This run uses the IHP SG13G2 PDK with a modified .lib file. The gates' delay, capacitance and power values were changed, so the results differ from those of the original IHP SG13G2. The other PDK files (.lef, .gds, wire RC) are unchanged.

**src/rtl/ladder_array_renderer_pkg.sv**
```systemverilog
// Shared types for the ladder overlay: screen coordinates, the 38-bit VGA bundle
// carried through the pipe, and the growth sequencer state encoding.
package ladder_array_renderer_pkg;

  localparam int LADDER_MAX = 8;
  localparam int HOR_PIXELS = 800;
  localparam int VER_PIXELS = 600;
  localparam int VGA_BUS_W  = 38;

  typedef logic [10:0] coord_t;

  typedef enum logic [1:0] {
    GROW_IDLE = 2'd0,
    GROW_RUN  = 2'd1,
    GROW_HOLD = 2'd2
  } grow_state_e;

  typedef struct packed {
    coord_t      vcount;
    logic        vsync;
    logic        vblnk;
    coord_t      hcount;
    logic        hsync;
    logic        hblnk;
    logic [11:0] rgb;
  } vga_bus_t;

  // Inclusive row span of a ladder box; callers guarantee bot >= top.
  function automatic coord_t ladder_height(input coord_t top, input coord_t bot);
    return bot - top + 11'd1;
  endfunction

endpackage

```
**src/rtl/ladder_array_renderer_if.sv**
```systemverilog
// VGA timing + rgb bundle passed between overlay stages. in/out are the sink/source
// views used by a stage; master/slave alias them for the stage driving the chain.
interface vga_if;
  import ladder_array_renderer_pkg::*;

  coord_t      vcount;
  logic        vsync;
  logic        vblnk;
  coord_t      hcount;
  logic        hsync;
  logic        hblnk;
  logic [11:0] rgb;

  modport in     (input  vcount, vsync, vblnk, hcount, hsync, hblnk, rgb);
  modport out    (output vcount, vsync, vblnk, hcount, hsync, hblnk, rgb);
  modport master (output vcount, vsync, vblnk, hcount, hsync, hblnk, rgb);
  modport slave  (input  vcount, vsync, vblnk, hcount, hsync, hblnk, rgb);
endinterface

```
**src/rtl/ladder_array_renderer_grow_fsm.sv**
```systemverilog
// Ladder growth sequencer: detects frame starts on vsync and raises the revealed
// height by one row every STEP_FRAMES frames until the tallest ladder is complete.
//  state     | meaning
//  GROW_IDLE | game not running, ladders hidden, reveal held at 0
//  GROW_RUN  | reveal advances one row per STEP_FRAMES frame ticks
//  GROW_HOLD | tallest ladder fully shown, grow_done high
module ladder_grow_fsm
  import ladder_array_renderer_pkg::*;
#(
  parameter int STEP_FRAMES = 2
) (
  input  logic   clk,
  input  logic   rst_n,
  input  logic   start_game,
  input  logic   vsync,
  input  coord_t max_h,
  output coord_t reveal,
  output logic   grow_done,
  output logic   active
);

  localparam int              FC_W    = (STEP_FRAMES > 1) ? $clog2(STEP_FRAMES) : 1;
  localparam logic [FC_W-1:0] FC_LAST = FC_W'(STEP_FRAMES - 1);

  grow_state_e     state_d, state_q;
  coord_t          reveal_d, reveal_q;
  logic [FC_W-1:0] frame_cnt_d, frame_cnt_q;
  logic            vsync_prev_d, vsync_prev_q;
  logic            grow_done_d, grow_done_q;
  logic            active_d, active_q;
  logic            tick;

  assign tick = vsync & ~vsync_prev_q;

  always_comb begin
    state_d      = state_q;
    reveal_d     = reveal_q;
    frame_cnt_d  = frame_cnt_q;
    vsync_prev_d = vsync;
    // Dropping start_game overrides everything, including a coincident tick.
    if (!start_game) begin
      state_d     = GROW_IDLE;
      reveal_d    = '0;
      frame_cnt_d = '0;
    end else begin
      case (state_q)
        GROW_IDLE: begin
          state_d     = GROW_RUN;
          reveal_d    = '0;
          frame_cnt_d = '0;
        end
        GROW_RUN: begin
          if (reveal_q >= max_h) begin
            state_d = GROW_HOLD;
          end else if (tick) begin
            if (frame_cnt_q == FC_LAST) begin
              frame_cnt_d = '0;
              reveal_d    = reveal_q + 11'd1;
              if (reveal_d >= max_h) state_d = GROW_HOLD;
            end else begin
              frame_cnt_d = frame_cnt_q + 1'b1;
            end
          end
        end
        GROW_HOLD: state_d = GROW_HOLD;
        default:   state_d = GROW_IDLE;
      endcase
    end
    grow_done_d = (state_d == GROW_HOLD);
    active_d    = (state_d != GROW_IDLE);
  end

  always_ff @(posedge clk or negedge rst_n) begin
    if (!rst_n) begin
      state_q      <= GROW_IDLE;
      reveal_q     <= '0;
      frame_cnt_q  <= '0;
      vsync_prev_q <= 1'b0;
      grow_done_q  <= 1'b0;
      active_q     <= 1'b0;
    end else begin
      state_q      <= state_d;
      reveal_q     <= reveal_d;
      frame_cnt_q  <= frame_cnt_d;
      vsync_prev_q <= vsync_prev_d;
      grow_done_q  <= grow_done_d;
      active_q     <= active_d;
    end
  end

  assign reveal    = reveal_q;
  assign grow_done = grow_done_q;
  assign active    = active_q;

endmodule

```
**src/rtl/ladder_array_renderer.sv**
```systemverilog
// Ladder overlay stage: draws NUM_LADDERS tiled-sprite ladders over the incoming
// background, each growing upward from its bottom row once the game starts.
module ladder_array_renderer
  import ladder_array_renderer_pkg::*;
#(
  parameter int          NUM_LADDERS = 4,
  parameter int          TILE_W      = 32,
  parameter int          TILE_H      = 32,
  parameter int          STEP_FRAMES = 2,
  parameter logic [11:0] KEY_RGB     = 12'hF0F,
  parameter logic [11:0] BLANK_RGB   = 12'h888
) (
  input  logic                              clk,
  input  logic                              rst_n,
  input  logic                              start_game,
  input  logic [NUM_LADDERS*11-1:0]         x_left,
  input  logic [NUM_LADDERS*11-1:0]         y_top,
  input  logic [NUM_LADDERS*11-1:0]         y_bot,
  input  logic [11:0]                       rgb_pixel,
  output logic [$clog2(TILE_W*TILE_H)-1:0]  pixel_addr,
  output logic                              grow_done,
  vga_if.in                                 in,
  vga_if.out                                out
);

  localparam int COL_W  = $clog2(TILE_W);
  localparam int ROW_W  = $clog2(TILE_H);
  localparam int ADDR_W = ROW_W + COL_W;

  coord_t                 reveal;
  coord_t                 max_h;
  logic                   active;
  logic [NUM_LADDERS-1:0] hit_vec;
  logic [COL_W-1:0]       col_vec [NUM_LADDERS];
  logic [ROW_W-1:0]       row_vec [NUM_LADDERS];

  vga_bus_t          bus_in;
  vga_bus_t          bus1_d, bus1_q, bus2_d, bus2_q, out_d, out_q;
  logic              hit1_d, hit1_q, hit2_d, hit2_q;
  logic [ADDR_W-1:0] addr_d, addr_q;

  always_comb begin
    max_h = '0;
    for (int i = 0; i < NUM_LADDERS; i++) begin
      if (ladder_height(y_top[i*11 +: 11], y_bot[i*11 +: 11]) > max_h)
        max_h = ladder_height(y_top[i*11 +: 11], y_bot[i*11 +: 11]);
    end
  end

  ladder_grow_fsm #(
    .STEP_FRAMES (STEP_FRAMES)
  ) u_grow (
    .clk        (clk),
    .rst_n      (rst_n),
    .start_game (start_game),
    .vsync      (in.vsync),
    .max_h      (max_h),
    .reveal     (reveal),
    .grow_done  (grow_done),
    .active     (active)
  );

  // Growth test is vcount + reveal > y_bot so a tall reveal never wraps below zero.
  for (genvar i = 0; i < NUM_LADDERS; i++) begin : g_ladder
    coord_t      xl, yt, yb;
    logic [11:0] x_end;
    logic        in_x, in_y;

    assign xl    = x_left[i*11 +: 11];
    assign yt    = y_top[i*11 +: 11];
    assign yb    = y_bot[i*11 +: 11];
    assign x_end = {1'b0, xl} + 12'(TILE_W);
    assign in_x  = (in.hcount >= xl) && ({1'b0, in.hcount} < x_end);
    assign in_y  = (in.vcount >= yt) && (in.vcount <= yb) &&
                   (({1'b0, in.vcount} + {1'b0, reveal}) > {1'b0, yb});

    assign hit_vec[i] = active && (reveal != '0) && in_x && in_y;
    assign col_vec[i] = COL_W'(in.hcount - xl);
    assign row_vec[i] = ROW_W'(in.vcount - yt);
  end

  assign bus_in = {in.vcount, in.vsync, in.vblnk, in.hcount, in.hsync, in.hblnk, in.rgb};

  always_comb begin
    addr_d = addr_q;
    for (int i = NUM_LADDERS - 1; i >= 0; i--) begin
      if (hit_vec[i]) addr_d = {row_vec[i], col_vec[i]};
    end
    hit1_d = |hit_vec;
    hit2_d = hit1_q;
    bus1_d = bus_in;
    bus2_d = bus1_q;
    // rgb_pixel now carries the texel addressed two cycles ago, aligned with bus2_q.
    out_d  = bus2_q;
    if (bus2_q.hblnk || bus2_q.vblnk)
      out_d.rgb = BLANK_RGB;
    else if (hit2_q && (rgb_pixel != KEY_RGB))
      out_d.rgb = rgb_pixel;
  end

  always_ff @(posedge clk or negedge rst_n) begin
    if (!rst_n) begin
      addr_q <= '0;
      hit1_q <= 1'b0;
      hit2_q <= 1'b0;
      bus1_q <= '0;
      bus2_q <= '0;
      out_q  <= '0;
    end else begin
      addr_q <= addr_d;
      hit1_q <= hit1_d;
      hit2_q <= hit2_d;
      bus1_q <= bus1_d;
      bus2_q <= bus2_d;
      out_q  <= out_d;
    end
  end

  assign pixel_addr = addr_q;
  assign out.vcount = out_q.vcount;
  assign out.vsync  = out_q.vsync;
  assign out.vblnk  = out_q.vblnk;
  assign out.hcount = out_q.hcount;
  assign out.hsync  = out_q.hsync;
  assign out.hblnk  = out_q.hblnk;
  assign out.rgb    = out_q.rgb;

endmodule
```
**src/flat_wrapper.sv**
```systemverilog
// flat-port wrapper written by rule: the top's interface ports become plain ports
module ladder_array_renderer_flat import ladder_array_renderer_pkg::*;
#(
  parameter int          NUM_LADDERS = 4,
  parameter int          TILE_W      = 32,
  parameter int          TILE_H      = 32,
  parameter int          STEP_FRAMES = 2,
  parameter logic [11:0] KEY_RGB     = 12'hF0F,
  parameter logic [11:0] BLANK_RGB   = 12'h888
)
  (clk, rst_n, start_game, x_left, y_top, y_bot, rgb_pixel, pixel_addr, grow_done, in_vcount, in_vsync, in_vblnk, in_hcount, in_hsync, in_hblnk, in_rgb, out_vcount, out_vsync, out_vblnk, out_hcount, out_hsync, out_hblnk, out_rgb);
  vga_if in_i ();
  vga_if out_i ();
  input  logic clk;
  input  logic rst_n;
  input  logic start_game;
  input  logic [NUM_LADDERS*11-1:0] x_left;
  input  logic [NUM_LADDERS*11-1:0] y_top;
  input  logic [NUM_LADDERS*11-1:0] y_bot;
  input  logic [11:0] rgb_pixel;
  output logic [$clog2(TILE_W*TILE_H)-1:0] pixel_addr;
  output logic grow_done;
  input wire logic [$bits(in_i.vcount)-1:0] in_vcount;
  input wire logic [$bits(in_i.vsync)-1:0] in_vsync;
  input wire logic [$bits(in_i.vblnk)-1:0] in_vblnk;
  input wire logic [$bits(in_i.hcount)-1:0] in_hcount;
  input wire logic [$bits(in_i.hsync)-1:0] in_hsync;
  input wire logic [$bits(in_i.hblnk)-1:0] in_hblnk;
  input wire logic [$bits(in_i.rgb)-1:0] in_rgb;
  output wire logic [$bits(out_i.vcount)-1:0] out_vcount;
  output wire logic [$bits(out_i.vsync)-1:0] out_vsync;
  output wire logic [$bits(out_i.vblnk)-1:0] out_vblnk;
  output wire logic [$bits(out_i.hcount)-1:0] out_hcount;
  output wire logic [$bits(out_i.hsync)-1:0] out_hsync;
  output wire logic [$bits(out_i.hblnk)-1:0] out_hblnk;
  output wire logic [$bits(out_i.rgb)-1:0] out_rgb;
  assign in_i.vcount = in_vcount;
  assign in_i.vsync = in_vsync;
  assign in_i.vblnk = in_vblnk;
  assign in_i.hcount = in_hcount;
  assign in_i.hsync = in_hsync;
  assign in_i.hblnk = in_hblnk;
  assign in_i.rgb = in_rgb;
  assign out_vcount = out_i.vcount;
  assign out_vsync = out_i.vsync;
  assign out_vblnk = out_i.vblnk;
  assign out_hcount = out_i.hcount;
  assign out_hsync = out_i.hsync;
  assign out_hblnk = out_i.hblnk;
  assign out_rgb = out_i.rgb;
  ladder_array_renderer #(.NUM_LADDERS(NUM_LADDERS), .TILE_W(TILE_W), .TILE_H(TILE_H), .STEP_FRAMES(STEP_FRAMES), .KEY_RGB(KEY_RGB), .BLANK_RGB(BLANK_RGB)) u_core (.clk(clk), .rst_n(rst_n), .start_game(start_game), .x_left(x_left), .y_top(y_top), .y_bot(y_bot), .rgb_pixel(rgb_pixel), .pixel_addr(pixel_addr), .grow_done(grow_done), .in(in_i), .out(out_i));
endmodule
```
**config.mk**
```make
export PLATFORM = ihp-sg13g2
export DESIGN_NAME = ladder_array_renderer_flat
export DESIGN_NICKNAME = d
export VERILOG_FILES = /design/src/rtl/ladder_array_renderer_pkg.sv /design/src/rtl/ladder_array_renderer_if.sv /design/src/rtl/ladder_array_renderer_grow_fsm.sv /design/src/rtl/ladder_array_renderer.sv /design/src/flat_wrapper.sv
export SDC_FILE = /design/constraint.sdc
export NUM_CORES = 1
export LEC_CHECK = 0
export BUFFER_PORTS_ARGS = -buffer_cell sg13g2_buf_2
export CORE_MARGIN = 24
export CORE_UTILIZATION = 53
export CTS_CLUSTER_DIAMETER = 40
export DETAILED_ROUTE_END_ITERATION = 8
export LIB_FILES = /design/modified/sg13g2_stdcell_typ_1p20V_25C.lib
export PLACE_DENSITY = 0.74
export SLEW_MARGIN = 5
export SYNTH_ARGS = -nofsm -noshare
export SYNTH_HDL_FRONTEND = slang
export SYNTH_SLANG_ARGS = --single-unit
```
**constraint.sdc**
```tcl
create_clock -name clk -period 20.7 [get_ports clk]
set_input_delay 3.105 -clock clk [delete_from_list [all_inputs] [get_ports clk]]
set_output_delay 3.105 -clock clk [all_outputs]
set_load 0.01 [all_outputs]
```
**ihp-sg13g2_excerpts/config.mk**
```make
# Some lines of ihp-sg13g2/config.mk
# The design's config.mk overrides what is set with ?=.
export DONT_USE_CELLS += \
sg13g2_lgcp_1 \
sg13g2_sighold \
sg13g2_slgcp_1 \
sg13g2_dfrbp_2
export IO_PLACER_V ?= Metal2
export IO_PLACER_H ?= Metal3
export MIN_ROUTING_LAYER    ?= Metal2
export MAX_ROUTING_LAYER    ?= Metal5
```
**ihp-sg13g2_excerpts/tech.lef**
```lef
# Some lines of ihp-sg13g2/lef/sg13g2_tech.lef
LAYER Metal1
  TYPE ROUTING ;
  DIRECTION HORIZONTAL ;
  PITCH 0.42 ;
  WIDTH 0.16 ;
END Metal1
LAYER Metal2
  TYPE ROUTING ;
  DIRECTION VERTICAL ;
  PITCH 0.48 ;
  WIDTH 0.20 ;
END Metal2
LAYER Metal3
  TYPE ROUTING ;
  DIRECTION HORIZONTAL ;
  PITCH 0.42 ;
  WIDTH 0.20 ;
END Metal3
LAYER Metal4
  TYPE ROUTING ;
  DIRECTION VERTICAL ;
  PITCH 0.48 ;
  WIDTH 0.20 ;
END Metal4
LAYER Metal5
  TYPE ROUTING ;
  DIRECTION HORIZONTAL ;
  PITCH 0.42 ;
  WIDTH 0.20 ;
END Metal5
# Some lines of ihp-sg13g2/lef/sg13g2_stdcell.lef
SITE CoreSite
  CLASS CORE ;
  SIZE 0.48 BY 3.78 ;
END CoreSite
```
**ihp-sg13g2_excerpts/setRC.tcl**
```tcl
# Some lines of ihp-sg13g2/setRC.tcl
# kohm/um and pF/um, for estimates until the routed wires are extracted.
set_layer_rc -layer Metal2 -resistance 2.53519E-03 -capacitance 1.69121E-04
set_layer_rc -layer Metal3 -resistance 1.54329E-03 -capacitance 1.82832E-04
set_layer_rc -layer Metal4 -resistance 6.31424E-04 -capacitance 1.66454E-04
set_layer_rc -layer Metal5 -resistance 6.84051E-04 -capacitance 8.57431E-05
set_wire_rc -signal -resistance 2.07259E-03 -capacitance 1.73072E-04
set_wire_rc -clock -resistance 2.48603E-03 -capacitance 1.44812E-04
```
**ihp-sg13g2_excerpts/modified/cells.lib**
```liberty
/* modified .lib: these are not the original PDK's values */
/* Excerpt of the modified library that the flow read. Cells: for some kinds of gate, the type with
   the most instances after synthesis of the first run. It also covers part of the worst setup path
   after synthesis of the first run. Delay tables are given for some arcs of that path, cut to the
   rows and columns near its slews and loads. Where several tables fit an arc's edges, the slowest
   sets its delay; tables that set no delay on this path are left out. The other tables are samples,
   cut to their first index points. Everything else is left out. */
/* /design/modified/sg13g2_stdcell_typ_1p20V_25C.lib (modified) */
library (sg13g2_stdcell_typ_1p20V_25C) {
  delay_model : table_lookup;
  capacitive_load_unit (1,pf);
  leakage_power_unit : "1pW";
  time_unit : "1ns";
  voltage_unit : "1V";
  input_threshold_pct_fall : 50;
  input_threshold_pct_rise : 50;
  nom_voltage : 1.2;
  output_threshold_pct_fall : 50;
  output_threshold_pct_rise : 50;
  slew_lower_threshold_pct_fall : 20;
  slew_lower_threshold_pct_rise : 20;
  slew_upper_threshold_pct_fall : 80;
  slew_upper_threshold_pct_rise : 80;
  power_lut_template (POWER_7x7ds1) {
    variable_1 : input_transition_time;
    variable_2 : total_output_net_capacitance;
  }
  lu_table_template (TIMING_DELAY_7x7ds1) {
    variable_1 : input_net_transition;
    variable_2 : total_output_net_capacitance;
  }
  power_lut_template (passive_POWER_7x1ds1) {
    variable_1 : input_transition_time;
  }
  cell (sg13g2_a21oi_1) {
    area : 9.072;
    cell_leakage_power : 141.951;
    pin (Y) {
      direction : "output";
      function : "!((A1*A2)+B1)";
    }
    pin (A1) {
      direction : "input";
      capacitance : 0.00271253;
    }
    pin (A2) {
      direction : "input";
      capacitance : 0.00274454;
    }
    pin (B1) {
      direction : "input";
      capacitance : 0.00259046;
    }
  }
  cell (sg13g2_a22oi_1) {
    area : 10.8486;
    pin (Y) {
      direction : "output";
      function : "!((A1*A2)+(B1*B2))";
      timing () {
        related_pin : "A2";
        timing_sense : negative_unate;
        timing_type : combinational;
        when : "(A1 * B1)";
        cell_fall (TIMING_DELAY_7x7ds1) {
          index_1 ("0.0186, 0.0966");
          index_2 ("0.001, 0.0234, 0.039");
          values ( \
            "0.0638646, 0.189225, 0.273974", \
            "0.103714, 0.238503, 0.323783" \
          );
        }
      }
    }
    pin (A1) {
      direction : "input";
      capacitance : 0.00279325;
    }
    pin (A2) {
      direction : "input";
      capacitance : 0.00278612;
    }
    pin (B1) {
      direction : "input";
      capacitance : 0.00273408;
    }
    pin (B2) {
      direction : "input";
      capacitance : 0.00271385;
    }
  }
  cell (sg13g2_and2_1) {
    area : 9.072;
    cell_leakage_power : 169.26;
    pin (X) {
      direction : "output";
      function : "(A*B)";
      timing () {
        related_pin : "A";
        timing_sense : positive_unate;
        timing_type : combinational;
        cell_rise (TIMING_DELAY_7x7ds1) {
          index_1 ("0.0186, 0.0966");
          index_2 ("0.001, 0.0234, 0.039");
          values ( \
            "0.108728, 0.221534, 0.293207", \
            "0.161519, 0.275922, 0.34747" \
          );
        }
      }
    }
    pin (A) {
      direction : "input";
      capacitance : 0.00246628;
    }
    pin (B) {
      direction : "input";
      capacitance : 0.00246004;
    }
  }
  cell (sg13g2_buf_1) {
    area : 7.2576;
    cell_leakage_power : 141.206;
    pin (X) {
      direction : "output";
      function : "A";
    }
    pin (A) {
      direction : "input";
      capacitance : 0.00190125;
    }
  }
  cell (sg13g2_buf_4) {
    area : 14.5152;
    pin (X) {
      direction : "output";
      function : "A";
      timing () {
        related_pin : "A";
        timing_sense : positive_unate;
        timing_type : combinational;
        cell_rise (TIMING_DELAY_7x7ds1) {
          index_1 ("0.0966, 0.174");
          index_2 ("0.001, 0.0936, 0.156");
          values ( \
            "0.162089, 0.27267, 0.335732", \
            "0.204579, 0.318721, 0.38154" \
          );
        }
      }
    }
    pin (A) {
      direction : "input";
      capacitance : 0.00310981;
    }
  }
  cell (sg13g2_dfrbpq_1) {
    area : 48.9888;
    cell_leakage_power : 612.619;
    pin (Q) {
      direction : "output";
      function : "IQ";
      timing () {
        related_pin : "CLK";
        timing_sense : non_unate;
        timing_type : rising_edge;
        cell_rise (TIMING_DELAY_7x7ds1) {
          index_1 ("0.0186, 0.0966, 0.174");
          index_2 ("0.001, 0.0234, 0.039");
          values ( \
            "0.309498, 0.438681, 0.524447", \
            "0.383888, 0.51421, 0.600205", \
            "0.434713, 0.564795, 0.650769" \
          );
        }
      }
    }
    pin (CLK) {
      direction : "input";
      capacitance : 0.00252041;
      internal_power () {
        rise_power (passive_POWER_7x1ds1) {
          index_1 ("0.0186, 0.0966, 0.174");
          values ( \
            "0.0112677, 0.0108737, 0.0109006" \
          );
        }
      }
    }
    pin (D) {
      direction : "input";
      capacitance : 0.00129185;
    }
    pin (RESET_B) {
      direction : "input";
      capacitance : 0.00462886;
    }
    ff (IQ,IQN) {
      clear : "RESET_B'";
      clocked_on : "CLK";
      next_state : "D";
    }
  }
  cell (sg13g2_inv_1) {
    area : 5.4432;
    cell_leakage_power : 93.2447;
    pin (Y) {
      direction : "output";
      function : "!(A)";
      timing () {
        related_pin : "A";
        timing_sense : negative_unate;
        timing_type : combinational;
        cell_rise (TIMING_DELAY_7x7ds1) {
          index_1 ("0.0186, 0.0966");
          index_2 ("0.001, 0.0234, 0.039");
          values ( \
            "0.0222099, 0.0916887, 0.138388", \
            "0.0430201, 0.137569, 0.186129" \
          );
        }
      }
    }
    pin (A) {
      direction : "input";
      capacitance : 0.00255203;
    }
  }
  cell (sg13g2_mux2_1) {
    area : 18.144;
    cell_leakage_power : 364.582;
    pin (X) {
      direction : "output";
      function : "(!S*A0)+(S*A1)";
      timing () {
        related_pin : "A0";
        timing_sense : positive_unate;
        timing_type : combinational;
        cell_rise (TIMING_DELAY_7x7ds1) {
          index_1 ("0.0186, 0.0966, 0.174");
          index_2 ("0.001, 0.0234");
          values ( \
            "0.12753, 0.241528", \
            "0.184858, 0.299392", \
            "0.223868, 0.339844" \
          );
        }
      }
    }
    pin (A0) {
      direction : "input";
      capacitance : 0.00286397;
    }
    pin (A1) {
      direction : "input";
      capacitance : 0.00297115;
    }
    pin (S) {
      direction : "input";
      capacitance : 0.00520182;
    }
  }
  cell (sg13g2_nand2_1) {
    area : 7.2576;
    cell_leakage_power : 129.993;
    pin (Y) {
      direction : "output";
      function : "!(A*B)";
    }
    pin (A) {
      direction : "input";
      capacitance : 0.00213559;
    }
    pin (B) {
      direction : "input";
      capacitance : 0.00220381;
    }
  }
  cell (sg13g2_nand2_2) {
    area : 10.8864;
    pin (Y) {
      direction : "output";
      function : "!(A*B)";
      timing () {
        related_pin : "B";
        timing_sense : negative_unate;
        timing_type : combinational;
        cell_fall (TIMING_DELAY_7x7ds1) {
          index_1 ("0.0186, 0.0966, 0.174");
          index_2 ("0.001, 0.0468");
          values ( \
            "0.064061, 0.254383", \
            "0.109549, 0.324992", \
            "0.135087, 0.385253" \
          );
        }
      }
    }
    pin (A) {
      direction : "input";
      capacitance : 0.0041378;
    }
    pin (B) {
      direction : "input";
      capacitance : 0.00422772;
    }
  }
  cell (sg13g2_nor2_1) {
    area : 7.2576;
    cell_leakage_power : 145.945;
    pin (Y) {
      direction : "output";
      function : "!(A+B)";
      timing () {
        related_pin : "A";
        timing_sense : negative_unate;
        timing_type : combinational;
        cell_fall (TIMING_DELAY_7x7ds1) {
          index_1 ("0.0186, 0.0966");
          index_2 ("0.001, 0.0234");
          values ( \
            "0.0316852, 0.096591", \
            "0.0648102, 0.155291" \
          );
        }
      }
    }
    pin (A) {
      direction : "input";
      capacitance : 0.00340556;
    }
    pin (B) {
      direction : "input";
      capacitance : 0.00326935;
    }
  }
  cell (sg13g2_o21ai_1) {
    area : 9.072;
    cell_leakage_power : 168.431;
    pin (Y) {
      direction : "output";
      function : "!((A1+A2)*B1)";
      timing () {
        related_pin : "B1";
        timing_sense : negative_unate;
        timing_type : combinational;
        when : "(!A1 * A2)";
        cell_rise (TIMING_DELAY_7x7ds1) {
          index_1 ("0.0186, 0.0966, 0.174, 0.3294");
          index_2 ("0.001, 0.0234");
          values ( \
            "0.032502, 0.12879", \
            "0.0619901, 0.182597", \
            "0.0775153, 0.227478", \
            "0.0995188, 0.299554" \
          );
        }
      }
      internal_power () {
        related_pin : "B1";
        rise_power (POWER_7x7ds1) {
          index_1 ("0.0186, 0.0966, 0.174");
          index_2 ("0.001, 0.0234");
          values ( \
            "0.00207137, 0.00269951", \
            "0.00188378, 0.00241082", \
            "0.00206514, 0.0022339" \
          );
        }
      }
    }
    pin (A1) {
      direction : "input";
      capacitance : 0.00316926;
    }
    pin (A2) {
      direction : "input";
      capacitance : 0.00314016;
    }
    pin (B1) {
      direction : "input";
      capacitance : 0.00301705;
    }
  }
  cell (sg13g2_or2_1) {
    area : 9.072;
    cell_leakage_power : 172.343;
    pin (X) {
      direction : "output";
      function : "(A+B)";
      timing () {
        related_pin : "A";
        timing_sense : positive_unate;
        timing_type : combinational;
        cell_fall (TIMING_DELAY_7x7ds1) {
          index_1 ("0.0186, 0.0966, 0.174");
          index_2 ("0.001, 0.0234");
          values ( \
            "0.104783, 0.177835", \
            "0.137959, 0.211941", \
            "0.161132, 0.237015" \
          );
        }
      }
    }
    pin (A) {
      direction : "input";
      capacitance : 0.00222187;
    }
    pin (B) {
      direction : "input";
      capacitance : 0.00206741;
    }
  }
  cell (sg13g2_xnor2_1) {
    area : 14.5152;
    cell_leakage_power : 249.302;
    pin (Y) {
      direction : "output";
      function : "!(A^B)";
      timing () {
        related_pin : "B";
        timing_sense : positive_unate;
        timing_type : combinational;
        when : "A";
        cell_fall (TIMING_DELAY_7x7ds1) {
          index_1 ("0.0186, 0.0966, 0.174");
          index_2 ("0.001, 0.0234");
          values ( \
            "0.0863279, 0.195828", \
            "0.12475, 0.237145", \
            "0.149698, 0.263482" \
          );
        }
      }
      internal_power () {
        related_pin : "B";
        rise_power (POWER_7x7ds1) {
          index_1 ("0.0186, 0.0966");
          index_2 ("0.001, 0.0234, 0.039");
          values ( \
            "0.00540917, 0.00538669, 0.00526397", \
            "0.00517988, 0.00528708, 0.00526103" \
          );
        }
      }
    }
    pin (A) {
      direction : "input";
      capacitance : 0.00444121;
    }
    pin (B) {
      direction : "input";
      capacitance : 0.00401976;
    }
  }
}
```
The following results are with the modified .lib, not the original.
# After elaboration in Yosys (flattened, before gate mapping)
# Cells that the tools add are included.
[classes]
magnitude_cmp = 26
mux = 26
eq_ne = 8
n_bitwise = 2
add_sub_neg = 23
reduce_logical = 30
[op_table]
columns = ["cell", "count"]
rows = [
  ["$ge A11 B11 Y1", 10],
  ["$mux W11", 8],
  ["$add A11 B1 Y11 const B", 5],
  ["$add A11 B6 Y12 const B", 4],
  ["$gt A12 B11 Y1", 4],
  ["$lt A11 B12 Y1", 4],
  ["$le A11 B11 Y1", 4],
  ["$sub A11 B11 Y11", 4],
  ["$mux W10", 4],
  ["$sub A5 B5 Y5", 8],
  ["$gt A11 B11 Y1", 3],
  ["$mux W12", 2],
  ["$logic_and A1 B1 Y1", 22],
  ["$pmux W11 S2", 1],
  ["$add A11 B11 Y12", 1],
  ["$ne A12 B12 Y1 const B", 1],
  ["$gt A11 B1 Y1 const B", 1],
  ["$reduce_bool A11 Y1", 1],
  ["$mux W2", 5],
  ["$ne A3 B3 Y1 const B", 3],
  ["$pmux W2 S3", 1],
  ["$eq A2 B2 Y1 const B", 2],
  ["$mux W1", 4],
  ["$reduce_and A4 Y1", 1],
  ["other kinds (12)", 12],
]
[totals]
elab_cells = 144
inputBits = 185
ff_bits = 142
output_inout_bits = 49

# Depth between registers and ports, before layout
# Gate-level depths: netlist of the first run.
[logic_depth]
ltp_word = 18
mapped_depth = 44
mapped_depth_nobuf = 26

# By module
# Synthesis of the first run repeated with hierarchy kept, for this count alone.
[unflattened]
cells_unflattened = 2379
area_unflattened_um2 = 29062.3
[modules_own_cells]
columns = ["mod", "area_per_inst_um2", "instances", "cells_per_inst", "seq_area_each_um2"]
rows = [
  ["ladder_array_renderer", 26322.7, 1, 2166, 6172.6],
  ["ladder_grow_fsm", 2739.6, 1, 213, 783.8],
]

# Least setup slack after synthesis of the first run
# No wires, ideal clock.
[synth_path]
path_type = "in2reg"
from = "input y_top[13]"
to = "register u_core.u_grow.reveal_q[0] (netlist: u_core.u_grow.reveal[0])"
t_required_ns = 20.441
setup_slack_ns = 10.604
t_arrival_ns = 9.837
setup_time_ns = 0.259
n_path_buf = 14
stages = 40
cell_sequence = "buf_16 -> nand2b_2 -> buf_8 -> xnor2_1 -> a221oi_1 -> o21ai_1 -> buf_8 -> or2_1 -> a221oi_1 -> buf_4 -> nand4_1 -> o21ai_1 -> a21oi_1 -> a221oi_1 -> buf_8 -> mux2_2 -> or4_1 -> buf_2 -> (+4 left out) -> a221oi_1 -> buf_2 -> and3_2 -> buf_8 -> or2_1 -> buf_8 -> nor2_1 -> buf_8 -> a221oi_1 -> a21o_1 -> a22oi_1 -> nand3b_1 -> buf_4 -> a221oi_1 -> buf_2 -> buf_16 -> nand2_2 -> o21ai_1"
[synth_via]
elab_chain_len = 11
[synth_lines]
columns = ["item", "line", "source"]
rows = [
  ["start: declaration", "flat_wrapper.sv:18", "input logic [NUM_LADDERS*11-1:0] y_top;"],
  ["$sub A11 B11 Y11 (*)", "ladder_array_renderer_pkg.sv:30", "return bot - top + 11'd1;"],
  ["$add A11 B1 Y11 (*)", "ladder_array_renderer_pkg.sv:30", ""],
  ["$gt A11 B11 Y1", "ladder_array_renderer.sv:45", "if (ladder_height(y_top[i*11 +: 11], y_bot[i*11 +: 11]) > max_h)"],
  ["$mux W11 (*)", "ladder_array_renderer.sv:45", ""],
  ["$gt A11 B11 Y1", "ladder_array_renderer.sv:45", ""],
  ["$mux W11 (*)", "ladder_array_renderer.sv:45", ""],
  ["$gt A11 B11 Y1", "ladder_array_renderer.sv:45", ""],
  ["$mux W11 (*)", "ladder_array_renderer.sv:45", ""],
  ["$ge A11 B11 Y1 (*)", "ladder_array_renderer_grow_fsm.sv:53", "if (reveal_q >= max_h) begin"],
  ["$ne A3 B3 Y1 (no source line) (*)", "--", ""],
  ["$reduce_and A4 Y1 (no source line) (*)", "--", ""],
  ["end signal: assignment", "ladder_array_renderer_grow_fsm.sv:83", "reveal_q <= reveal_d;"],
  ["end: declaration", "ladder_array_renderer_grow_fsm.sv:26", "coord_t reveal_d, reveal_q;"],
]
# Every way passes the cells marked *; elsewhere a longest branch is shown, timed or not.
# A chain may end at the register's enable or synchronous reset.

# Worst setup path in the final report of the first run
[layout_path]
from = "input y_top[0]"
to = "register u_core.u_grow.reveal_q[0] (netlist: u_core.u_grow.reveal[0])"
[layout_via]
elab_chain_len = 13
[layout_lines]
columns = ["item", "line"]
rows = [
  ["$sub A11 B11 Y11 (*)", "ladder_array_renderer_pkg.sv:30"],
  ["$add A11 B1 Y11 (*)", "ladder_array_renderer_pkg.sv:30"],
  ["$gt A11 B1 Y1", "ladder_array_renderer.sv:45"],
  ["$mux W11 (*)", "ladder_array_renderer.sv:45"],
  ["$gt A11 B11 Y1", "ladder_array_renderer.sv:45"],
  ["$mux W11 (*)", "ladder_array_renderer.sv:45"],
  ["$gt A11 B11 Y1", "ladder_array_renderer.sv:45"],
  ["$mux W11 (*)", "ladder_array_renderer.sv:45"],
  ["$gt A11 B11 Y1", "ladder_array_renderer.sv:45"],
  ["$mux W11 (*)", "ladder_array_renderer.sv:45"],
  ["$ge A11 B11 Y1 (*)", "ladder_array_renderer_grow_fsm.sv:53"],
  ["$ne A3 B3 Y1 (no source line) (*)", "--"],
  ["$reduce_and A4 Y1 (no source line) (*)", "--"],
]
# Marks and branches as above.

# Cells and area after synthesis of the first run, for the excerpt's cell types
[synth_cells_by_type]
columns = ["cell", "count", "total_area_um2"]
rows = [
  ["o21ai_1", 265, 2404.1],
  ["nor2_1", 226, 1640.2],
  ["nand2_1", 201, 1458.8],
  ["a21oi_1", 185, 1678.3],
  ["buf_1", 185, 1342.7],
  ["inv_1", 146, 794.7],
  ["dfrbpq_1", 141, 6907.4],
  ["xnor2_1", 116, 1683.8],
  ["mux2_1", 59, 1070.5],
  ["a22oi_1", 59, 640.1],
  ["and2_1", 42, 381.0],
  ["buf_4", 26, 377.4],
  ["or2_1", 26, 235.9],
  ["nand2_2", 5, 54.4],
  ["types not in the excerpt (26)", 649, 7627.7],
  ["total", 2331, 28297.0],
]

# Slew, load and delay along the worst setup path after synthesis of the first run
# No wires, ideal clock.
[synth_launch]
path_type = "in2reg"
port_arrival_ns = 3.1050
[synth_arcs]
columns = ["cell", "pins", "edges", "in_slew_ns", "fanout", "load_pF", "cell_delay_ns"]
rows = [
  ["buf_16", "A -> X", "fall -> fall", 0.0000, 7, 0.0189, 0.0827],
  ["nand2b_2", "A_N -> Y", "fall -> fall", 0.0273, 1, 0.0071, 0.1953],
  ["buf_8", "A -> X", "fall -> fall", 0.0766, 6, 0.0185, 0.1396],
  ["xnor2_1", "B -> Y", "fall -> fall", 0.0353, 3, 0.0088, 0.1329],
  ["a221oi_1", "A1 -> Y", "fall -> rise", 0.0901, 3, 0.0100, 0.2828],
  ["o21ai_1", "A2 -> Y", "rise -> fall", 0.2553, 1, 0.0071, 0.1498],
  ["buf_8", "A -> X", "fall -> fall", 0.0992, 7, 0.0208, 0.1558],
  ["or2_1", "A -> X", "fall -> fall", 0.0376, 2, 0.0052, 0.1265],
  ["a221oi_1", "B2 -> Y", "fall -> rise", 0.0403, 1, 0.0032, 0.1788],
  ["buf_4", "A -> X", "rise -> rise", 0.1466, 6, 0.0164, 0.2083],
  ["nand4_1", "C -> Y", "rise -> fall", 0.0567, 1, 0.0029, 0.2049],
  ["o21ai_1", "B1 -> Y", "fall -> rise", 0.1494, 1, 0.0028, 0.0838],
  ["(+16 left out)", "--", "--", "--", "--", "--", "--"],
  ["nor2_1", "A -> Y", "rise -> fall", 0.0402, 1, 0.0071, 0.0604],
  ["buf_8", "A -> X", "fall -> fall", 0.0547, 10, 0.0431, 0.1371],
  ["a221oi_1", "B2 -> Y", "fall -> rise", 0.0470, 3, 0.0079, 0.2368],
  ["a21o_1", "A1 -> X", "rise -> rise", 0.2213, 1, 0.0028, 0.2104],
  ["a22oi_1", "A2 -> Y", "rise -> fall", 0.0440, 1, 0.0016, 0.0804],
  ["nand3b_1", "A_N -> Y", "fall -> fall", 0.0613, 1, 0.0030, 0.2017],
  ["buf_4", "A -> X", "fall -> fall", 0.1063, 4, 0.0093, 0.1567],
  ["a221oi_1", "B1 -> Y", "fall -> rise", 0.0369, 1, 0.0022, 0.1489],
  ["buf_2", "A -> X", "rise -> rise", 0.1321, 2, 0.0178, 0.1887],
  ["buf_16", "A -> X", "rise -> rise", 0.0742, 10, 0.0316, 0.1281],
  ["nand2_2", "B -> Y", "rise -> fall", 0.0352, 1, 0.0029, 0.0820],
  ["o21ai_1", "B1 -> Y", "fall -> rise", 0.0512, 1, 0.0013, 0.0462],
]
[synth_path_end]
t_arrival_ns = 9.8373
t_required_ns = 20.4412
setup_slack_ns = 10.6039

The following results are with the modified .lib, not the original.
==> impl_metrics.json, run 1 <==
{
  "status": "complete, but fails checks",
  "violations": "max-fanout violations",
  "place_ws_ns": 7.787,
  "grt_pass1_vias": 15270,
  "gr-usage-metal2": 0.2928,
  "cts.sinks": 141,
  "p_leak_nw": 2421,
  "syn_avg_cell_area_um2": 12.14,
  "peakVddDrop_mv": 1.728,
  "fin_tns_setup_ns": 0,
  "yosysUniqueCellTypes": 40,
  "fin_util": 0.5696,
  "grt_max_degree": 17,
  "arrival_ns": 12.78,
  "drt-initial-drc-count": 1332,
  "drv_fanout": 1,
  "hold_depth": 0,
  "r2r_cells": 26,
  "start_util": 0.5404,
  "antenna_found_initial": 0,
  "slew_headroom": 0.6439,
  "tap_cells": 0,
  "finalCritPeriodShare": 0.6077,
  "maxSlewViolCount": 0,
  "cp.required_ns": 20.90,
  "post-route-drc-count": 0,
  "pin_count": 234,
  "core_area_um2": 52360,
  "yosysSeqAreaShare": 0.2441,
  "nNetsFinal": 2616,
  "finalCriticalPeriod_ns": 12.58,
  "numCtsBuffers": 49,
  "fin_area_um2": 29830,
  "cts_tree": "done",
  "grt_use_total": 0.1179,
  "grt_overflow": 0,
  "port_buffers": 233,
  "finalWorstSetupSlack_ns": 8.120,
  "vias_per_cell": 6.807,
  "row_count": 60,
  "rsz0062_at_grt": "false",
  "crit_slowest_cell": "a221oi_1",
  "clkLatencyLatePin_ns": 0.52,
  "slowest_delay_ns": 0.55,
  "tightest_slew_ns": 0.8929,
  "drive_gt1_frac": 0.1282,
  "first_pass_iters": 5,
  "critPathMaxFanout": 8,
  "hold_viol": 0,
  "fp.dieArea_um2": 77880,
  "ys_seq_elements": 141,
  "diodes": 0,
  "hpwlAfterDp_mm": 60.27,
  "synthesis.area_um2": 28300,
  "ff2ff_setup_slack_ns": 12.73,
  "fmax_mhz": 79.49,
  "cts_setup_buffers": 0,
  "cts_hold_buf": 0,
  "htree_levels": 5,
  "vias": 16620,
  "yosys_warnings": 1,
  "clock_path_buffers": 3,
  "metal3_usage": 0.1823,
  "powerDensity_nw_per_um2": 39.93,
  "mostFrequentLayoutCell": "o21ai_1",
  "syn_inst": 2331,
  "gp_congestion": 0.5575,
  "max-cap-violations": 0,
  "die-width_um": 279.1,
  "skew_ns": 0.01402,
  "crit_path_end_kind": "flop",
  "critPathLaunchType": "input pin",
  "hold_end": "u_core.out.hcount[0]",
  "mostFrequentLayoutCells": "o21ai_1, buf_2, nor2_1, nand2_1, a21oi_1",
  "hold_path.startpoint": "u_core.bus2_q[14]",
  "syn_to_final_growth_pct": 5.392,
  "cts_root_buffer": "buf_8",
  "drtAntennaViolNets": 0,
  "crit_type": "in2reg",
  "wl_per_cell_um": 29.62,
  "syn_nets": 2516,
  "busiest_layer": "Metal2",
  "clk_pin_slew_ns": 0.04,
  "crit_top_cell": "a221oi_1",
  "dpl-instance-area_um2": 28250,
  "holdCritPathClass": "reg2reg",
  "routed_wl_mm": 72.33,
  "grt_pass1_wl_mm": 107.7,
  "finalSetupViolCount": 0,
  "die_h_um": 279.1,
  "rr_startpoint": "u_core.u_grow.reveal[0]",
  "metal4_usage": 0.008563,
  "regToRegEndpoint": "u_core.pixel_addr[4]",
  "post_cts_resized": 0
}
-- cells by family (layout without fill, tap and decap cells) --
| logic type | after synthesis | count (layout) | synth area share |
|---|---|---|---|
| AOI/OAI and AO/OA | 636 | 636 | 0.2295 |
| muxes | 66 | 66 | 0.04277 |
| buffers and inverters | 438 | 549 | 0.1322 |
| and+or+nand+nor | 897 | 897 | 0.2730 |
| xor gates and xnor gates | 153 | 153 | 0.07848 |
| DFF | 141 | 141 | 0.2441 |
-- layer usage --
metal	vias up	routed length (um)
Metal5	-	121
Metal4	14	5530
Metal3	836	31540
Metal2	7590	35140
Metal1	8182	-
-- metrics by stage --
| step | power (W) | hold slack (ns) | cells |
|---|---|---|---|
| 3_5_place_dp | 0.0008060 | 0.3736 | 2380 |
| 6_report | 0.001191 | 0.3862 | 2442 |
| 5_1_grt | 0.001247 | 0.3835 | 2442 |
| 4_1_cts | 0.001182 | 0.3839 | 2442 |
| 2_1_floorplan | 0.0007793 | 0.3721 | 2331 |
| 3_3_place_gp | 0.0007937 | 0.3725 | 2380 |
-- registers in the layout, indices dropped and copies added (netlist names) --
name,flops
u_core.u_grow.frame_cnt_q,1
u_core.out.hcount,11
u_core.out.hblnk,1
u_core.out.vblnk,1
u_core.u_grow.reveal,11
u_core.u_grow.grow_done,1
u_core.hit2_q,1
u_core.out.rgb,12
u_core.out.vsync,1
u_core.out.vcount,11
u_core.out.hsync,1
u_core.u_grow.state_q,1
u_core.hit1_q,1
u_core.bus2_q,38
u_core.pixel_addr,10
u_core.u_grow.active,1
u_core.bus1_q,38
-- area by class of cell --
type / instances / area, um2
Sequential cell: 141 / 6907
Clock inverter: 13 / 70.76
Inverter: 147 / 802.0
Fill cell: 3026 / 22540
Clock buffer: 49 / 1504
Timing Repair Buffer: 340 / 2890
Multi-Input combinational cell: 1752 / 17650
-- worst max path at each step --
| stage | from | end | slack [ns] |
|---|---|---|---|
| 2_1_floorplan | y_top[13] | u_core.u_grow.reveal[0] | 10.60 |
| 3_3_place_gp | y_top[0] | u_core.u_grow.reveal[0] | 8.26 |
| 3_5_place_dp | y_top[0] | u_core.u_grow.reveal[0] | 7.79 |
| 4_1_cts | y_top[0] | u_core.u_grow.reveal[0] | 8.37 |
| 5_1_grt | y_top[0] | u_core.u_grow.reveal[0] | 7.49 |
| 6_report | y_top[0] | u_core.u_grow.reveal[0] | 8.12 |
-- report_power, final --
group	total [W]	switching, W	internal, W
combinational	0.000432	0.000255	0.000177
sequential	0.000383	0.00000209	0.000380
clock	0.000377	0.0000912	0.000283
-- synthesized netlist by cell type --
| library cell | instances | share of area |
|---|---|---|
| nor3_1 | 72 | 0.023 |
| a221oi_1 | 82 | 0.042 |
| buf_16 | 4 | 0.0064 |
| and3_2 | 1 | 0.00045 |
| nor4_1 | 17 | 0.0065 |
| nand2b_1 | 62 | 0.020 |
| nand2_2 | 5 | 0.0019 |
| xor2_1 | 37 | 0.019 |
| nand2_1 | 201 | 0.052 |
| or3_1 | 13 | 0.0058 |
| nand4_1 | 26 | 0.010 |
| a21oi_2 | 5 | 0.0026 |
| nor4_2 | 2 | 0.0015 |
| or4_1 | 3 | 0.0015 |
| mux2_1 | 59 | 0.038 |
| a21oi_1 | 185 | 0.059 |
| dfrbpq_1 | 141 | 0.24 |
| o21ai_1 | 265 | 0.085 |
| a21o_1 | 40 | 0.018 |
| nor2_2 | 2 | 0.00077 |
| buf_8 | 24 | 0.020 |
| nor2b_2 | 1 | 0.00045 |
| inv_1 | 146 | 0.028 |
| or2_1 | 26 | 0.0083 |
| buf_1 | 185 | 0.047 |
| buf_4 | 26 | 0.013 |
| nand3_1 | 78 | 0.025 |
| a22oi_1 | 59 | 0.023 |
| nor2_1 | 226 | 0.058 |
| xnor2_1 | 116 | 0.060 |
| buf_2 | 52 | 0.017 |
| and3_1 | 13 | 0.0058 |
| and4_1 | 6 | 0.0031 |
| inv_2 | 1 | 0.00026 |
| mux2_2 | 7 | 0.0049 |
| nor2b_1 | 80 | 0.026 |
| nor3_2 | 3 | 0.0017 |
| and2_1 | 42 | 0.013 |
| nand2b_2 | 4 | 0.0021 |
| nand3b_1 | 14 | 0.0063 |
-- worst max-delay path, delay by kind of cell --
kind | cells | cell delay, ns
and+or+nand+nor | 10 | 2.71
xor gates and xnor gates | 1 | 0.30
muxes | 2 | 0.70
buffers and inverters | 7 | 2.16
AOI/OAI and AO/OA | 13 | 3.80
(Power assumes the default switching activity.)
==> run 2: changes to the inputs <==
--- a/config.mk
+++ b/config.mk
@@ -11,7 +11,7 @@
 export CTS_CLUSTER_DIAMETER = 40
 export DETAILED_ROUTE_END_ITERATION = 8
 export LIB_FILES = /design/modified/sg13g2_stdcell_typ_1p20V_25C.lib
-export PLACE_DENSITY = 0.74
+export PLACE_DENSITY = 0.77
 export SLEW_MARGIN = 5
 export SYNTH_ARGS = -nofsm -noshare
 export SYNTH_HDL_FRONTEND = slang
==> constraint.sdc (replaced) <==
create_clock -name clk -period 10.8 [get_ports clk]
set_input_delay 1.62 -clock clk [delete_from_list [all_inputs] [get_ports clk]]
set_output_delay 1.62 -clock clk [all_outputs]
set_load 0.01 [all_outputs]
The following results are with the modified .lib, not the original.
==> run 2 against run 1 <==
Largest cell class unchanged. Highest routed layer unchanged. The flow still finishes with violations (max-fanout violations). Register-to-register slack got worse by 9.7 ns. First-iteration DRC count increased by 12%. Via count increased by 2.7%. Flip-flop and latch count stayed put. Critical path type unchanged. Combinational power increased by 94%.
==> impl_metrics.json, run 2 (synthesis gave the netlist of run 1 again) <==
{
  "cp.required_ns": 11.07,
  "vias": 17070,
  "wl_per_cell_um": 30.15,
  "first_pass_iters": 5,
  "hold_path.startpoint": "u_core.bus1_q[18]",
  "grt_pass1_vias": 15640,
  "finalCritPeriodShare": 0.9280,
  "cts_root_buffer": "buf_8",
  "ff2ff_setup_slack_ns": 3.02,
  "cts_hold_buf": 0,
  "row_count": 60,
  "clock_path_buffers": 3,
  "grt_use_total": 0.1202,
  "fp.dieArea_um2": 77880,
  "die-width_um": 279.1,
  "syn_to_final_growth_pct": 5.700,
  "vias_per_cell": 6.954,
  "die_h_um": 279.1,
  "rr_startpoint": "u_core.u_grow.reveal[1]",
  "fmax_mhz": 99.78,
  "max-cap-violations": 0,
  "cts_tree": "done",
  "hold_viol": 0,
  "mostFrequentLayoutCell": "o21ai_1",
  "finalCriticalPeriod_ns": 10.02,
  "slowest_delay_ns": 0.44,
  "crit_type": "in2reg",
  "hpwlAfterDp_mm": 61.00,
  "nNetsFinal": 2628,
  "drive_gt1_frac": 0.1275,
  "path_delay_family": "simple AND/OR/NAND/NOR gates",
  "power_w": 0.002292,
  "maxSlewViolCount": 0,
  "fillCellCount": 2942,
  "crit_slowest_cell": "a221oi_1",
  "fin_util": 0.5712,
  "place_ws_ns": 0.3990,
  "critPathMaxFanout": 8,
  "post_cts_resized": 0,
  "drtAntennaViolNets": 0,
  "routed_wl_mm": 73.99,
  "start_util": 0.5404,
  "tightest_slew_ns": 1.534,
  "startpoint": "y_top[13]",
  "path_buf_inv": 7,
  "ff_latch_area_um2": 6907,
  "gp_congestion": 0.5665,
  "post-route-drc-count": 0,
  "grt_pass1_wl_mm": 110.5,
  "powerDensity_nw_per_um2": 76.64,
  "multi_input_area_um2": 17650,
  "arrival_ns": 10.29,
  "cts_setup_buffers": 0,
  "core_area_um2": 52360,
  "port_buffers": 233,
  "critPathLaunchType": "input pin",
  "clkLatencyLatePin_ns": 0.52,
  "holdCritPathClass": "reg2reg",
  "p_leak_nw": 2437,
  "fin_tns_setup_ns": 0,
  "grt_overflow": 0,
  "slew_headroom": 0.3883,
  "diodes": 0,
  "htree_levels": 5,
  "numCtsBuffers": 49,
  "crit_top_cell": "a221oi_1",
  "finalSetupViolCount": 0,
  "pin_count": 234,
  "peakVddDrop_mv": 3.338,
  "cts.sinks": 141,
  "crit_path_end_kind": "flop",
  "mostFrequentLayoutCells": "o21ai_1, buf_2, nor2_1, nand2_1, a21oi_1",
  "skew_ns": 0.01949,
  "violations": "max-fanout violations",
  "drt-initial-drc-count": 1497,
  "tap_cells": 0,
  "grt_max_degree": 17,
  "finalWorstSetupSlack_ns": 0.7781,
  "status": "complete, but fails checks",
  "rsz0062_at_grt": "false",
  "drv_fanout": 1,
  "clk_pin_slew_ns": 0.04,
  "antenna_found_initial": 0
}
-- run 2: cell count changes in the layout (fill, tap and decap cells not counted) --
| cell | delta |
|---|---|
| buf_1 | +12 |
-- run 2: path summary, 6_finish.rpt --
path                       cells past startpoint                      end
min in group asynchronous                      1         u_core.bus1_q[2]
setup / recovery                              32  u_core.u_grow.reveal[3]
hold reg to reg                                0        u_core.bus2_q[18]
setup reg to reg                              26     u_core.pixel_addr[4]
max in group asynchronous                      7        u_core.bus1_q[19]
hold / removal                                 0        u_core.bus2_q[18]
-- run 2: metrics by stage --
step	hold slack, ns	instances	instance area [um2]
2_1_floorplan	0.3721	2331	28300
4_1_cts	0.3861	2454	29910
3_3_place_gp	0.3726	2392	28340
6_report	0.3900	2454	29910
5_1_grt	0.3943	2454	29910
3_5_place_dp	0.3736	2392	28340
-- run 2: layout make-up --
cell class                 instances  share of cell area
multi-input combinational       1752              0.5901
sequential                       141              0.2309
timing repair buffer             352             0.09954
clock buffer                      49             0.05029
inverter                         147             0.02681
clock inverter                    13            0.002366
-- run 2: layer usage --
| metal | up-vias | GRT usage | routed length, um |
|---|---|---|---|
| Metal4 | 39 | 0.01232 | 6627 |
| Metal5 | - | 0.001684 | 480 |
| Metal1 | 8206 | - | - |
| Metal3 | 1014 | 0.1806 | 31550 |
| Metal2 | 7806 | 0.2997 | 35330 |
-- run 2: worst register-to-register path: cells and delay by family (launching register included) --
kind / cells / stage delay [ns]
xor+xnor: 1 / 0.15
compound gates: 9 / 1.72
flops: 1 / 0.49
simple gates: 14 / 4.33
mux: 2 / 0.84
-- run 2: where the power goes --
group,total (W),internal [W],switching (W)
clock network,0.000722,0.000543,0.000177
logic,0.000838,0.000343,0.000494
registers,0.000733,0.000729,0.00000403
total,0.00229,0.00161,0.000675
